## src/rtl/data_mem_arbiter.sv

```systemverilog
// Round-robin arbiter sharing one DataMemory port between the core load/store
// path and the loader/debug port, with a loader lock and registered read responses.
module data_mem_arbiter #(
  parameter int DATA_WIDTH_POW = 6,
  parameter int ADDR_WIDTH_POW = 6,
  localparam int DATA_WIDTH = 1 << DATA_WIDTH_POW,
  localparam int ADDR_WIDTH = 1 << ADDR_WIDTH_POW
) (
  input  logic                  clk_in,
  input  logic                  reset,
  input  logic                  core_valid_in,
  input  logic                  core_write_in,
  input  logic [ADDR_WIDTH-1:0] core_addr_in,
  input  logic [DATA_WIDTH-1:0] core_wdata_in,
  output logic                  core_ready_out,
  output logic                  core_stall_out,
  output logic                  core_rvalid_out,
  output logic [DATA_WIDTH-1:0] core_rdata_out,
  input  logic                  ldr_valid_in,
  input  logic                  ldr_write_in,
  input  logic [ADDR_WIDTH-1:0] ldr_addr_in,
  input  logic [DATA_WIDTH-1:0] ldr_wdata_in,
  input  logic                  ldr_lock_in,
  output logic                  ldr_ready_out,
  output logic                  ldr_rvalid_out,
  output logic [DATA_WIDTH-1:0] ldr_rdata_out,
  output logic                  mem_read_out,
  output logic                  mem_write_out,
  output logic [ADDR_WIDTH-1:0] mem_addr_out,
  output logic [DATA_WIDTH-1:0] mem_wdata_out,
  input  logic [DATA_WIDTH-1:0] mem_rdata_in
);

  typedef enum logic {ST_SHARED, ST_LOCKED} state_e;
  typedef enum logic {GR_CORE, GR_LDR} grant_e;

  state_e                state_q, state_d;
  grant_e                last_grant_q, last_grant_d;
  logic                  grant_core, grant_ldr;
  logic                  core_rvalid_q, core_rvalid_d;
  logic                  ldr_rvalid_q, ldr_rvalid_d;
  logic [DATA_WIDTH-1:0] core_rdata_q, core_rdata_d;
  logic [DATA_WIDTH-1:0] ldr_rdata_q, ldr_rdata_d;

  // NOTE: every signal driven here gets a default first, so no path leaves it
  // unassigned and no latch is inferred.
  always_comb begin
    state_d      = state_q;
    last_grant_d = last_grant_q;
    grant_core   = 1'b0;
    grant_ldr    = 1'b0;
    case (state_q)
      ST_SHARED: begin
        if (core_valid_in && ldr_valid_in) begin
          grant_core = (last_grant_q == GR_LDR);
          grant_ldr  = (last_grant_q == GR_CORE);
        end else begin
          grant_core = core_valid_in;
          grant_ldr  = ldr_valid_in;
        end
        if (ldr_lock_in) state_d = ST_LOCKED;
      end
      ST_LOCKED: begin
        grant_ldr = ldr_valid_in;
        if (!ldr_lock_in) state_d = ST_SHARED;
      end
      default: state_d = ST_SHARED;
    endcase
    // Nothing is granted while reset is held, which also silences the memory port.
    if (reset) begin
      grant_core = 1'b0;
      grant_ldr  = 1'b0;
    end
    if (state_q == ST_SHARED) begin
      if (grant_core) last_grant_d = GR_CORE;
      if (grant_ldr)  last_grant_d = GR_LDR;
    end
  end

  always_comb begin
    mem_read_out  = 1'b0;
    mem_write_out = 1'b0;
    mem_addr_out  = '0;
    mem_wdata_out = '0;
    if (grant_core) begin
      mem_read_out  = ~core_write_in;
      mem_write_out = core_write_in;
      mem_addr_out  = core_addr_in;
      mem_wdata_out = core_wdata_in;
    end else if (grant_ldr) begin
      mem_read_out  = ~ldr_write_in;
      mem_write_out = ldr_write_in;
      mem_addr_out  = ldr_addr_in;
      mem_wdata_out = ldr_wdata_in;
    end
  end

  always_comb begin
    core_rvalid_d = grant_core & ~core_write_in;
    ldr_rvalid_d  = grant_ldr & ~ldr_write_in;
    core_rdata_d  = core_rvalid_d ? mem_rdata_in : core_rdata_q;
    ldr_rdata_d   = ldr_rvalid_d ? mem_rdata_in : ldr_rdata_q;
  end

  // NOTE: state registers use non-blocking assignments so every flop samples
  // pre-edge values regardless of process ordering.
  always_ff @(posedge clk_in or posedge reset) begin
    if (reset) begin
      state_q       <= ST_SHARED;
      last_grant_q  <= GR_LDR;
      core_rvalid_q <= 1'b0;
      ldr_rvalid_q  <= 1'b0;
      core_rdata_q  <= '0;
      ldr_rdata_q   <= '0;
    end else begin
      state_q       <= state_d;
      last_grant_q  <= last_grant_d;
      core_rvalid_q <= core_rvalid_d;
      ldr_rvalid_q  <= ldr_rvalid_d;
      core_rdata_q  <= core_rdata_d;
      ldr_rdata_q   <= ldr_rdata_d;
    end
  end

  assign core_ready_out  = grant_core;
  assign core_stall_out  = core_valid_in & ~grant_core;
  assign ldr_ready_out   = grant_ldr;
  assign core_rvalid_out = core_rvalid_q;
  assign core_rdata_out  = core_rdata_q;
  assign ldr_rvalid_out  = ldr_rvalid_q;
  assign ldr_rdata_out   = ldr_rdata_q;

endmodule

```

## config.mk

```make
export PLATFORM = ihp-sg13g2
export DESIGN_NAME = data_mem_arbiter
export DESIGN_NICKNAME = d
export VERILOG_FILES = /design/src/rtl/data_mem_arbiter.sv
export SDC_FILE = /design/constraint.sdc
export NUM_CORES = 1
export LEC_CHECK = 0
export ABC_AREA = 1
export BUFFER_PORTS_ARGS = -buffer_cell sg13g2_buf_2
export CORE_ASPECT_RATIO = 0.6
export CORE_UTILIZATION = 30
export DETAILED_ROUTE_END_ITERATION = 10
export PLACE_DENSITY = 0.58
export SLEW_MARGIN = 5
export SYNTH_ARGS = -nofsm -noshare
export SYNTH_HDL_FRONTEND = slang
export SYNTH_SLANG_ARGS = --single-unit
```

## constraint.sdc

```tcl
create_clock -name clk_in -period 3.5 [get_ports clk_in]
set_input_delay 0.175 -clock clk_in [delete_from_list [all_inputs] [get_ports clk_in]]
set_output_delay 0.175 -clock clk_in [all_outputs]
set_load 0.01 [all_outputs]
```

==> results of run 1 <==
[cells in the mapped netlist, drive strengths merged]
cell / number / share of area (%)
nand2: 645 / 34
dfrbpq: 132 / 47
nand4: 128 / 10
buf: 89 / 7.3
inv: 8 / 0.32
nand3: 3 / 0.20
and2: 2 / 0.13
nor2: 2 / 0.11
a21oi: 1 / 0.066
nor2b: 1 / 0.066
nor3: 1 / 0.12
[repair_timing]
item / CTS / global route
endpoints found under the setup margin: 0 / 0
hold endpoints to repair: 87 / 0
hold buffers: 52 / 0
gates resized for setup: 0 / 0
setup buffers: 0 / 0
[through the flow]
stage / utilization (%) / hold slack (ns) / power (W)
3_3_place_gp: 42.6 / 0.273 / 0.00343
2_1_floorplan: - / 0.207 / 0.00288
5_1_grt: 47.9 / 0.000682 / 0.00559
3_5_place_dp: 42.6 / 0.269 / 0.00343
4_1_cts: 47.9 / 0.00140 / 0.00540
6_report: 47.9 / 0.00618 / 0.00538
[layer usage]
metal   wire, um  track usage (%)
Metal2     28000             24.7
Metal3     26200             19.6
Metal4      1100                0
Metal5        25                0
[worst max-delay path: cells and delay by family (launching register included)]
| family | cells | cell delay (ns) |
|---|---|---|
| buf+inv | 4 | 0.77 |
| simple gates | 4 | 0.61 |
| flops | 1 | 0.19 |
[logic make-up (layout without fill, tap and decap cells)]
group	count (synthesis)	after routing	share of synthesized area, %
simple gates	782	782	45.0
flops	132	132	47.3
buf+inv	97	842	7.64
compound gates	1	1	0.0663
[worst max path at each step]
stage | to | depth (start not counted)
2_1_floorplan | core_rdata_out[0] | 1
3_3_place_gp | mem_wdata_out[62] | 10
3_5_place_dp | mem_wdata_out[62] | 10
4_1_cts | mem_addr_out[46] | 8
5_1_grt | mem_addr_out[46] | 8
6_report | mem_addr_out[46] | 8
[registers in the layout, summed over array words and instances (netlist names)]
register,count
ldr_rvalid_out,1
last_grant_q,1
core_rdata_out,64
ldr_rdata_out,64
state_q,1
core_rvalid_out,1
[where the power goes]
part	total, W	internal [W]	switching, W
Sequential	0.00253	0.00242	0.000116
Combinational	0.000921	0.000431	0.000490
Clock	0.00193	0.00136	0.000569
Total	0.00538	0.00420	0.00118
[final cells by class]
type                       count  share of cell area (%)
timing repair buffer         781                    33.7
sequential                   132                    30.2
multi-input combinational    783                    28.8
clock buffer                  49                    7.02
inverter                       8                   0.203
clock inverter                 4                   0.102
==> metrics.yaml, run 1 <==
worst_setup_path:
  critical_path.startpoint: "state_q"
  worst_r2r_startpoint: "state_q"
  r2r_cells: 11
  rrSetupSlack_ns: 1.67
  cpMostUsedCell: "sg13g2_buf_1"
  cp_data_required_time_ns: 3.32
  worstPathArrival_ns: 1.93
  timing.critical_path.slowest_stage_cell: "sg13g2_and2_1"
  critical_path.endpoint_type: "primary output"
  critical_path_class: "register to primary output"
  crit-reg2reg-capture: "ldr_rdata_out[47]"
  crit_path_start_kind: "register"
  slowest_stage_delay_on_critical_path_ns: 0.24
  path_max_fanout: 8
  timing.critical_path.cells: "nor3_2, and2_1, buf_1, buf_1, buf_1, nand2_1, nand2_1, buf_2"
run_status:
  failing_checks: "fanout limit"
  run_status: "finished with violations"
timing:
  worst_clock_skew_ns: 0.0125
  maxSlewHeadroom_pct: 83.1
  maxSlewViolCount: 0
  final_hold_viol_count: 0
  fin_tns_setup_ns: 0
  fmax_ghz: 0.476
  max_slew.worst_pin.slew_ns: 0.423
  rsz0062_at_grt: "false"
  timing.final.crit_share_pct: 60.0
  setup_viol_count_final: 0
  final_critical_path_setup_slack_ns: 1.40
  timing.final.crit_period_ns: 2.10
  pins_over_their_fanout_limit: 1
synthesis:
  synth_nets: 1339
  register_bit_total_from_synthesis: 132
  yosysUniqueCellTypes: 14
  post_synthesis_cell_area_um2: 13700
  netlist_instances: 1012
  synth_area_per_cell_um2: 13.5
  sequential_cell_area_fraction_in_the_yosys_report_pct: 47.3
  yosys_warnings: 1
grt:
  grt_pass1_vias: 9843
  globalRoute.totalOverflow: 0
  grt_pass1_wl_mm: 76.7
  globalRouteTotalUtil_pct: 11.0
  grt_max_degree: 17
  antenna_found_initial: 0
floorplanning:
  chip_width_um: 311
  start_util_pct: 30.6
  total_i_o_pin_count: 590
  placeable_area_um2: 44700
  num_tap_cells: 0
  design.die.area_um2: 62300
  core.rowCount: 43
  die-height_um: 200
clocking:
  cts_sinks: 132
  clock_tree_root_buffer_cell: "sg13g2_buf_8"
  clk_transition_reported_paths_ns: 0.03
  tritoncts_clock_tree: "built"
  clockBufferDepth: 3
  tritoncts.num_buffers: 49
  h-tree-depth: 5
  clk_latency_worst_skew_pair_ns: 0.37
finish:
  final_net_count: 2082
  multi_input_comb_area_um2: 6170
  layout.cells.non_filler: 1757
  register_area_um2: 6470
  layout-area-overhead-vs-synth_pct: 56.5
  nFillCells: 2751
  share_of_cells_above_drive_strength_1_pct: 36.4
  layout.cells.most_common: "sg13g2_nand2_1"
  antenna-diode-count: 0
  final_area_um2: 21400
  most-common-layout-cells: "sg13g2_nand2_1, sg13g2_buf_2, sg13g2_buf_1"
route:
  routed_wl_mm: 55.4
  route.detailed.drc: 0
  detail_route.vias_per_cell: 5.33
  drtPass1Iterations: 4
  wire_per_inst_um: 31.5
  postRouteAntennaNets: 0
  initialDrtViolationCount: 396
  via_count: 9364
hold_path:
  min-delay-path-class: "input pin to register"
  holdCritStartpoint: "mem_rdata_in[17]"
  timing.hold.worst_path_depth: 3
  worst_hold_path.endpoint: "ldr_rdata_out[17]"
placement:
  place.gp.congestion: 0.650
  placed_cells: 1652
  hpwlAfterDp_mm: 47.4
  dp_worst_setup_slack_ns: 1.62
  dpl_cell_area_um2: 19000
  port_buffer_count: 589
power:
  vdd_drop_max_v: 0.0124
  p_leak_nw: 1600
  p_per_area_nw_per_um2: 251
job:
  max_cap_violations: 0
(Power assumes the default switching activity.)
==> run 2, diff against run 1 <==
--- a/config.mk
+++ b/config.mk
@@ -10,7 +10,7 @@
 export CORE_ASPECT_RATIO = 0.6
 export CORE_UTILIZATION = 30
 export DETAILED_ROUTE_END_ITERATION = 10
-export PLACE_DENSITY = 0.58
+export PLACE_DENSITY = 0.6
 export SLEW_MARGIN = 5
 export SYNTH_ARGS = -nofsm -noshare
 export SYNTH_HDL_FRONTEND = slang
==> constraint.sdc (replaced) <==
create_clock -name clk_in -period 1.8 [get_ports clk_in]
set_input_delay 0.09 -clock clk_in [delete_from_list [all_inputs] [get_ports clk_in]]
set_output_delay 0.09 -clock clk_in [all_outputs]
set_load 0.01 [all_outputs]
==> run 2 against run 1 <==
Net effect:
- cell count grew 1.6%
- clock power grew 94%
- largest cell class unchanged
- largest power group unchanged
- power grew 95%
- global-route usage grew 0.27 points
- core utilization grew 0.89 points
- flip-flop and latch count is the same
- the run still ends with fanout limit unresolved
- clock-buffer cell count is the same
- routed wire length grew 2.3%
- critical endpoint unchanged
- first-iteration DRC count grew 22%
- die area is the same
==> metrics.yaml, run 2 (synthesis gave the netlist of run 1 again) <==
timing:
  timing.final.crit_period_ns: 1.62
  setup_viol_count_final: 0  # unchanged
  maxSlewViolCount: 0  # unchanged
  timing.final.crit_share_pct: 89.9
  pins_over_their_fanout_limit: 1  # unchanged
  fin_tns_setup_ns: 0  # unchanged
  hold-worst-slack_ns: 0.0328  # was 0.00618 ns
  maxSlewHeadroom_pct: 87.2  # was 83.1%
  worst_clock_skew_ns: 0.00809  # was 0.0125 ns
  rsz0062_at_grt: "false"  # unchanged
  max_slew.worst_pin.slew_ns: 0.320  # was 0.423 ns
  fmax_ghz: 0.618
  final_hold_viol_count: 0  # unchanged
  final_critical_path_setup_slack_ns: 0.182  # was 1.40 ns
job:
  max_cap_violations: 0  # unchanged
power:
  p_leak_nw: 1570  # was 1600 nW
  p_per_area_nw_per_um2: 481  # was 251 nW/um2
  vdd_drop_max_v: 0.0208  # was 0.0124 V
run_status:
  failing_checks: "fanout limit"  # unchanged
  run_status: "finished with violations"  # unchanged
clocking:
  tritoncts_clock_tree: "built"  # unchanged
  clockBufferDepth: 3  # unchanged
  h-tree-depth: 5  # unchanged
  cts_sinks: 132  # unchanged
  clk_transition_reported_paths_ns: 0.02  # was 0.03 ns
  clock_tree_root_buffer_cell: "sg13g2_buf_8"  # unchanged
  tritoncts.num_buffers: 49  # unchanged
  clk_latency_worst_skew_pair_ns: 0.37  # about the same
finish:
  final_net_count: 2110  # was 2082
  layout.cells.most_common: "sg13g2_nand2_1"  # unchanged
  layout.cells.non_filler: 1785  # was 1757
  layout-area-overhead-vs-synth_pct: 59.4  # was 56.5%
  nFillCells: 2782  # was 2751
  most-common-layout-cells: "sg13g2_nand2_1, sg13g2_buf_2, sg13g2_buf_1"  # unchanged
  share_of_cells_above_drive_strength_1_pct: 37.1  # was 36.4%
  layout.core_utilization_pct: 48.8  # was 47.9%
  register_area_um2: 6470  # unchanged
  antenna-diode-count: 0  # unchanged
  multi_input_comb_area_um2: 6170  # about the same
floorplanning:
  die-height_um: 200  # unchanged
  core.rowCount: 43  # unchanged
  num_tap_cells: 0  # unchanged
  start_util_pct: 30.6  # unchanged
  placeable_area_um2: 44700  # unchanged
  total_i_o_pin_count: 590  # unchanged
  chip_width_um: 311  # unchanged
  design.die.area_um2: 62300  # unchanged
worst_setup_path:
  critical_path.startpoint: "state_q"  # unchanged
  critical_path.endpoint_type: "primary output"  # unchanged
  worstSetupEndpoint: "mem_addr_out[46]"  # unchanged
  crit_path_start_kind: "register"  # unchanged
  rrSetupSlack_ns: 0.40  # was 1.67 ns
  critical_path_depth: 9  # was 8
  worst_r2r_startpoint: "state_q"  # unchanged
  r2r_cells: 7  # was 11
  critical_path_class: "register to primary output"  # unchanged
  path_max_fanout: 8  # unchanged
  worstPathArrival_ns: 1.53  # was 1.93 ns
  cp_data_required_time_ns: 1.71  # was 3.32 ns
  timing.critical_path.cells: "inv_1, nand3_1, and2_2, buf_8, buf_2, buf_1, nand2_1, nand2_1, buf_2"  # was nor3_2, and2_1, buf_1, buf_1, buf_1, nand2_1, nand2_1, buf_2
  timing.critical_path.slowest_stage_cell: "sg13g2_dfrbpq_1"  # was sg13g2_and2_1
  cp.buffers_inverters: 5  # was 4
  crit-reg2reg-capture: "core_rdata_out[51]"  # was ldr_rdata_out[47]
  slowest_stage_delay_on_critical_path_ns: 0.18  # was 0.24 ns
  critical_path.top_delay_family: "buffers and inverters"  # unchanged
placement:
  port_buffer_count: 589  # unchanged
  dp_worst_setup_slack_ns: 0.375  # was 1.62 ns
  hpwlAfterDp_mm: 47.8  # was 47.4 mm
  placed_cells: 1665  # was 1652
  place.gp.congestion: 0.649  # was 0.650
route:
  detail_route.vias_per_cell: 5.42  # was 5.33
  wire_per_inst_um: 31.7  # was 31.5 um
  via_count: 9673  # was 9364
  routed_wl_mm: 56.7  # was 55.4 mm
  drtPass1Iterations: 5  # was 4
  route.detailed.drc: 0  # unchanged
  initialDrtViolationCount: 485  # was 396
  postRouteAntennaNets: 0  # unchanged
grt:
  grt_max_degree: 17  # unchanged
  antenna_found_initial: 0  # unchanged
  globalRoute.totalOverflow: 0  # unchanged
  globalRouteTotalUtil_pct: 11.2  # was 11.0%
  grt_pass1_vias: 10100  # was 9843
  grt_pass1_wl_mm: 78.5  # was 76.7 mm
hold_path:
  min-delay-path-class: "input pin to asynchronous set/reset pin"  # was input pin to register
## run 2: worst min path at each step
stage | start | end
floorplan | ldr_lock_in | state_q
global route | reset | ldr_rdata_out[14]
global placement | ldr_lock_in | state_q
detailed placement | ldr_lock_in | state_q
finish | reset | ldr_rdata_out[14]
CTS | reset | ldr_rdata_out[14]
## run 2: final cells by class
class                           count  share of cell area [%]
Multi-Input combinational cell    783                    28.3
Timing Repair Buffer              809                    34.9
Inverter                            8                   0.208
Clock buffer                       49                    6.90
Sequential cell                   132                    29.6
Clock inverter                      4                  0.0998
## run 2: worst register-to-register path, delay by kind of cell (launching register included)
kind	cells	stage delay, ns
buf+inv	4	0.78
flops	1	0.18
simple gates	3	0.32
## run 2: where the power goes
group | switching, W | internal [W]
registers | 0.000219 | 0.00470
logic | 0.000971 | 0.000866
clock network | 0.00111 | 0.00264
total | 0.00230 | 0.00820
## run 2: metrics by stage
stage	area, um2	total power, W
after floorplan	13700	0.00558
after global placement	19200	0.00668
after detailed placement	19200	0.00669
after CTS	21800	0.0105
after global routing	21800	0.0109
final	21800	0.0105
## run 2: what timing repair did
action,CTS,global route
endpoints found under the setup margin,14,31
hold buffers,65,0
gates resized for setup,0,3
pin swaps,0,0
setup buffers,2,0
endpoints found under the hold margin,129,0
## run 2: metal layers
metal	share of wire [%]	routed length, um	track usage, %
Metal5	0	0	0
Metal4	2.4	1380	0.197
Metal3	48	27200	20.5
Metal2	49	28000	24.6
==> run 3, diff against run 2 <==
--- a/config.mk
+++ b/config.mk
@@ -5,12 +5,11 @@
 export SDC_FILE = /design/constraint.sdc
 export NUM_CORES = 1
 export LEC_CHECK = 0
-export ABC_AREA = 1
 export BUFFER_PORTS_ARGS = -buffer_cell sg13g2_buf_2
 export CORE_ASPECT_RATIO = 0.6
 export CORE_UTILIZATION = 30
 export DETAILED_ROUTE_END_ITERATION = 10
-export PLACE_DENSITY = 0.6
+export PLACE_DENSITY = 0.62
 export SLEW_MARGIN = 5
 export SYNTH_ARGS = -nofsm -noshare
 export SYNTH_HDL_FRONTEND = slang
==> run 3 against run 2 <==
Net effect:
- the flow still finishes with violations (fanout limit)
- die area decreased by 9.3%
- global-route usage rose by 1.1 points
- routed wire length fell by 2.5%
- non-clock buffer count is 61 lower
- combinational power increased by 12%
- largest power group unchanged
==> metrics.yaml, run 3 <==
grt:
  grt_pass1_wl_mm: 74.8  # was 78.5 mm
  globalRoute.totalOverflow: 0  # unchanged
  antenna_found_initial: 0  # unchanged
  grt_pass1_vias: 8571  # was 10100
  globalRouteTotalUtil_pct: 12.3  # was 11.2%
  grt_max_degree: 17  # unchanged
placement:
  place.gp.congestion: 0.688  # was 0.649
  hpwlAfterDp_mm: 47.1  # was 47.8 mm
  port_buffer_count: 589  # unchanged
  dpl_cell_area_um2: 17800  # was 19200 um2
route:
  via_count: 7909  # was 9673
  detail_route.vias_per_cell: 5.40  # was 5.42
  routed_wl_mm: 55.2  # was 56.7 mm
  route.detailed.drc: 0  # unchanged
  postRouteAntennaNets: 0  # unchanged
  initialDrtViolationCount: 557  # was 485
  wire_per_inst_um: 37.7  # was 31.7 um
  drtPass1Iterations: 5  # unchanged
floorplanning:
  placeable_area_um2: 39300  # was 44700 um2
  design.die.area_um2: 56500  # was 62300 um2
  start_util_pct: 31.1  # was 30.6%
  num_tap_cells: 0  # unchanged
  core.rowCount: 40  # was 43
  die-height_um: 191  # was 200 um
  total_i_o_pin_count: 590  # unchanged
  chip_width_um: 295  # was 311 um
synthesis:
  register_bit_total_from_synthesis: 132  # unchanged
  netlist.top_cell.by_area: "sg13g2_dfrbpq_1"  # unchanged
  post_synthesis_cell_area_um2: 12200  # was 13700 um2
  yosys-top-cells-count: "sg13g2_inv_1, sg13g2_dfrbpq_1, sg13g2_nand2_1"  # was sg13g2_nand2_1, sg13g2_dfrbpq_1, sg13g2_nand4_1
  yosys.area.top_type_share_pct: 53.0  # was 47.3%
  yosys_warnings: 1  # unchanged
  netlist_instances: 708  # was 1012
  sequential_cell_area_fraction_in_the_yosys_report_pct: 53.0  # was 47.3%
  share_of_the_synthesized_area_in_compound_gates_ao_oa_aoi_oai_pct: 9.74  # was 0.0663%
  synth.mux.area_fraction_pct: 19.0  # was 0%
  synth_simple_gate_area_share_pct: 8.54  # was 45.0%
  main_combinational_cell_family_by_area_after_synthesis: "multiplexers"  # was simple AND/OR/NAND/NOR gates
  synth_area_per_cell_um2: 17.2  # was 13.5 um2
  synth.most_common_cell: "sg13g2_inv_1"  # was sg13g2_nand2_1
  ys_top_cells_by_area: "sg13g2_dfrbpq_1, sg13g2_mux2_1, sg13g2_o21ai_1"  # was sg13g2_dfrbpq_1, sg13g2_nand2_1, sg13g2_nand4_1
  synthXorXnorAreaFrac_pct: 0  # unchanged
  yosysUniqueCellTypes: 15  # was 14
  dominantRegCellSynth: "sg13g2_dfrbpq_1"  # unchanged
  synth_nets: 1035  # was 1339
finish:
  layout.core_utilization_pct: 52.1  # was 48.8%
  final_area_um2: 20500  # was 21800 um2
  share_of_cells_above_drive_strength_1_pct: 45.3  # was 37.1%
  antenna-diode-count: 0  # unchanged
  layout-area-overhead-vs-synth_pct: 67.8  # was 59.4%
  most-common-layout-cells: "sg13g2_buf_2, sg13g2_inv_1, sg13g2_dfrbpq_1"  # was sg13g2_nand2_1, sg13g2_buf_2, sg13g2_buf_1
  layout.cells.most_common: "sg13g2_buf_2"  # was sg13g2_nand2_1
  final_net_count: 1790  # was 2110
run_status:
  run_status: "finished with violations"  # unchanged
  failing_checks: "fanout limit"  # unchanged
clocking:
  tritoncts_clock_tree: "built"  # unchanged
  clock_tree_root_buffer_cell: "sg13g2_buf_8"  # unchanged
  cts_sinks: 132  # unchanged
  clk_latency_worst_skew_pair_ns: 0.37  # about the same
  clockBufferDepth: 3  # unchanged
  clk_transition_reported_paths_ns: 0.02  # about the same
  h-tree-depth: 5  # unchanged
  tritoncts.num_buffers: 49  # unchanged
hold_path:
  min-delay-path-class: "input pin to register"  # was input pin to asynchronous set/reset pin
power:
  p_per_area_nw_per_um2: 534  # was 481 nW/um2
  finalPower_w: 0.0109  # was 0.0105 W
  p_leak_nw: 1350  # was 1570 nW
  vdd_drop_max_v: 0.00580  # was 0.0208 V
worst_setup_path:
  critical_path_class: "register to primary output"  # unchanged
  crit_path_start_kind: "register"  # unchanged
  worstPathArrival_ns: 1.61  # was 1.53 ns
  critical_path.endpoint_type: "primary output"  # unchanged
  path_max_fanout: 8  # unchanged
  cp_data_required_time_ns: 1.71  # about the same
timing:
  timing.final.crit_share_pct: 94.5  # was 89.9%
  maxSlewViolCount: 0  # unchanged
  pins_over_their_fanout_limit: 1  # unchanged
  fmax_ghz: 0.588  # was 0.618 GHz
  max_slew.worst_pin.slew_ns: 0.409  # was 0.320 ns
  timing.final.crit_period_ns: 1.70  # was 1.62 ns
  setup_viol_count_final: 0  # unchanged
  maxSlewHeadroom_pct: 83.7  # was 87.2%
  worst_clock_skew_ns: 0.0131  # was 0.00809 ns
  final_hold_viol_count: 0  # unchanged
job:
  max_cap_violations: 0  # unchanged
## run 3: final timing paths
kind / endpoint / start / cells past startpoint / slack (ns)
min in group asynchronous: ldr_rdata_out[45] / reset / 3 / 0.17
min: last_grant_q / ldr_valid_in / 4 / 0.02
max in group asynchronous: ldr_rdata_out[24] / reset / 7 / 0.73
max: mem_addr_out[40] / state_q / 8 / 0.1
max reg2reg: ldr_rdata_out[17] / state_q / 6 / 0.42
min reg2reg: last_grant_q / last_grant_q / 2 / 0.31
## run 3: timing repair
item | in CTS | in global routing
hold endpoints to repair | 129 | 0
gates resized for setup | 0 | 7
endpoints found under the setup margin | 0 | 29
hold buffers | 65 | 0
setup buffers | 0 | 1
## run 3: metal layers
metal	vias up	wire length (um)	GRT usage (%)
Metal1	3870	-	-
Metal2	3779	24900	26.0
Metal3	238	28300	23.2
Metal4	22	1860	0
Metal5	-	190	0
## run 3: kinds of logic (layout without fill, tap and decap cells)
| logic type | Yosys count | after routing |
|---|---|---|
| mux | 128 | 128 |
| compound gates | 131 | 131 |
| flops | 132 | 132 |
| simple gates | 140 | 140 |
| buf+inv | 177 | 934 |
## run 3: through the flow
step           setup TNS [ns]  setup slack (ns)  hold slack [ns]  instances
2_1_floorplan               0             0.375            0.122        708
3_3_place_gp                0             0.348            0.184       1346
5_1_grt               -0.0851           -0.0282           0.0288       1465
4_1_cts                     0           0.00228           0.0133       1464
6_report                    0            0.0986           0.0205       1465
3_5_place_dp                0             0.334            0.184       1346
## run 3: power breakdown
part	total, W	internal (W)	switching (W)
combinational	0.00206	0.00111	0.000952
clock	0.00375	0.00264	0.00111
sequential	0.00512	0.00485	0.000264
total	0.0109	0.00860	0.00233
## run 3: critical path, stage by stage (launching register included)
cell,delay [ns]
sg13g2_dfrbpq_1,0.18
sg13g2_nor2b_2,0.08
sg13g2_nand3_1,0.09
sg13g2_buf_4,0.10
sg13g2_buf_2,0.12
sg13g2_buf_1,0.14
sg13g2_buf_1,0.19
sg13g2_o21ai_1,0.21
sg13g2_buf_2,0.14
## run 3: layout make-up
class	count	area [um2]
Sequential cell	132	6470
Clock inverter	4	21.8
Fill cell	2255	18800
Timing Repair Buffer	748	7190
Multi-Input combinational cell	399	4550
Clock buffer	49	1500
Inverter	133	729
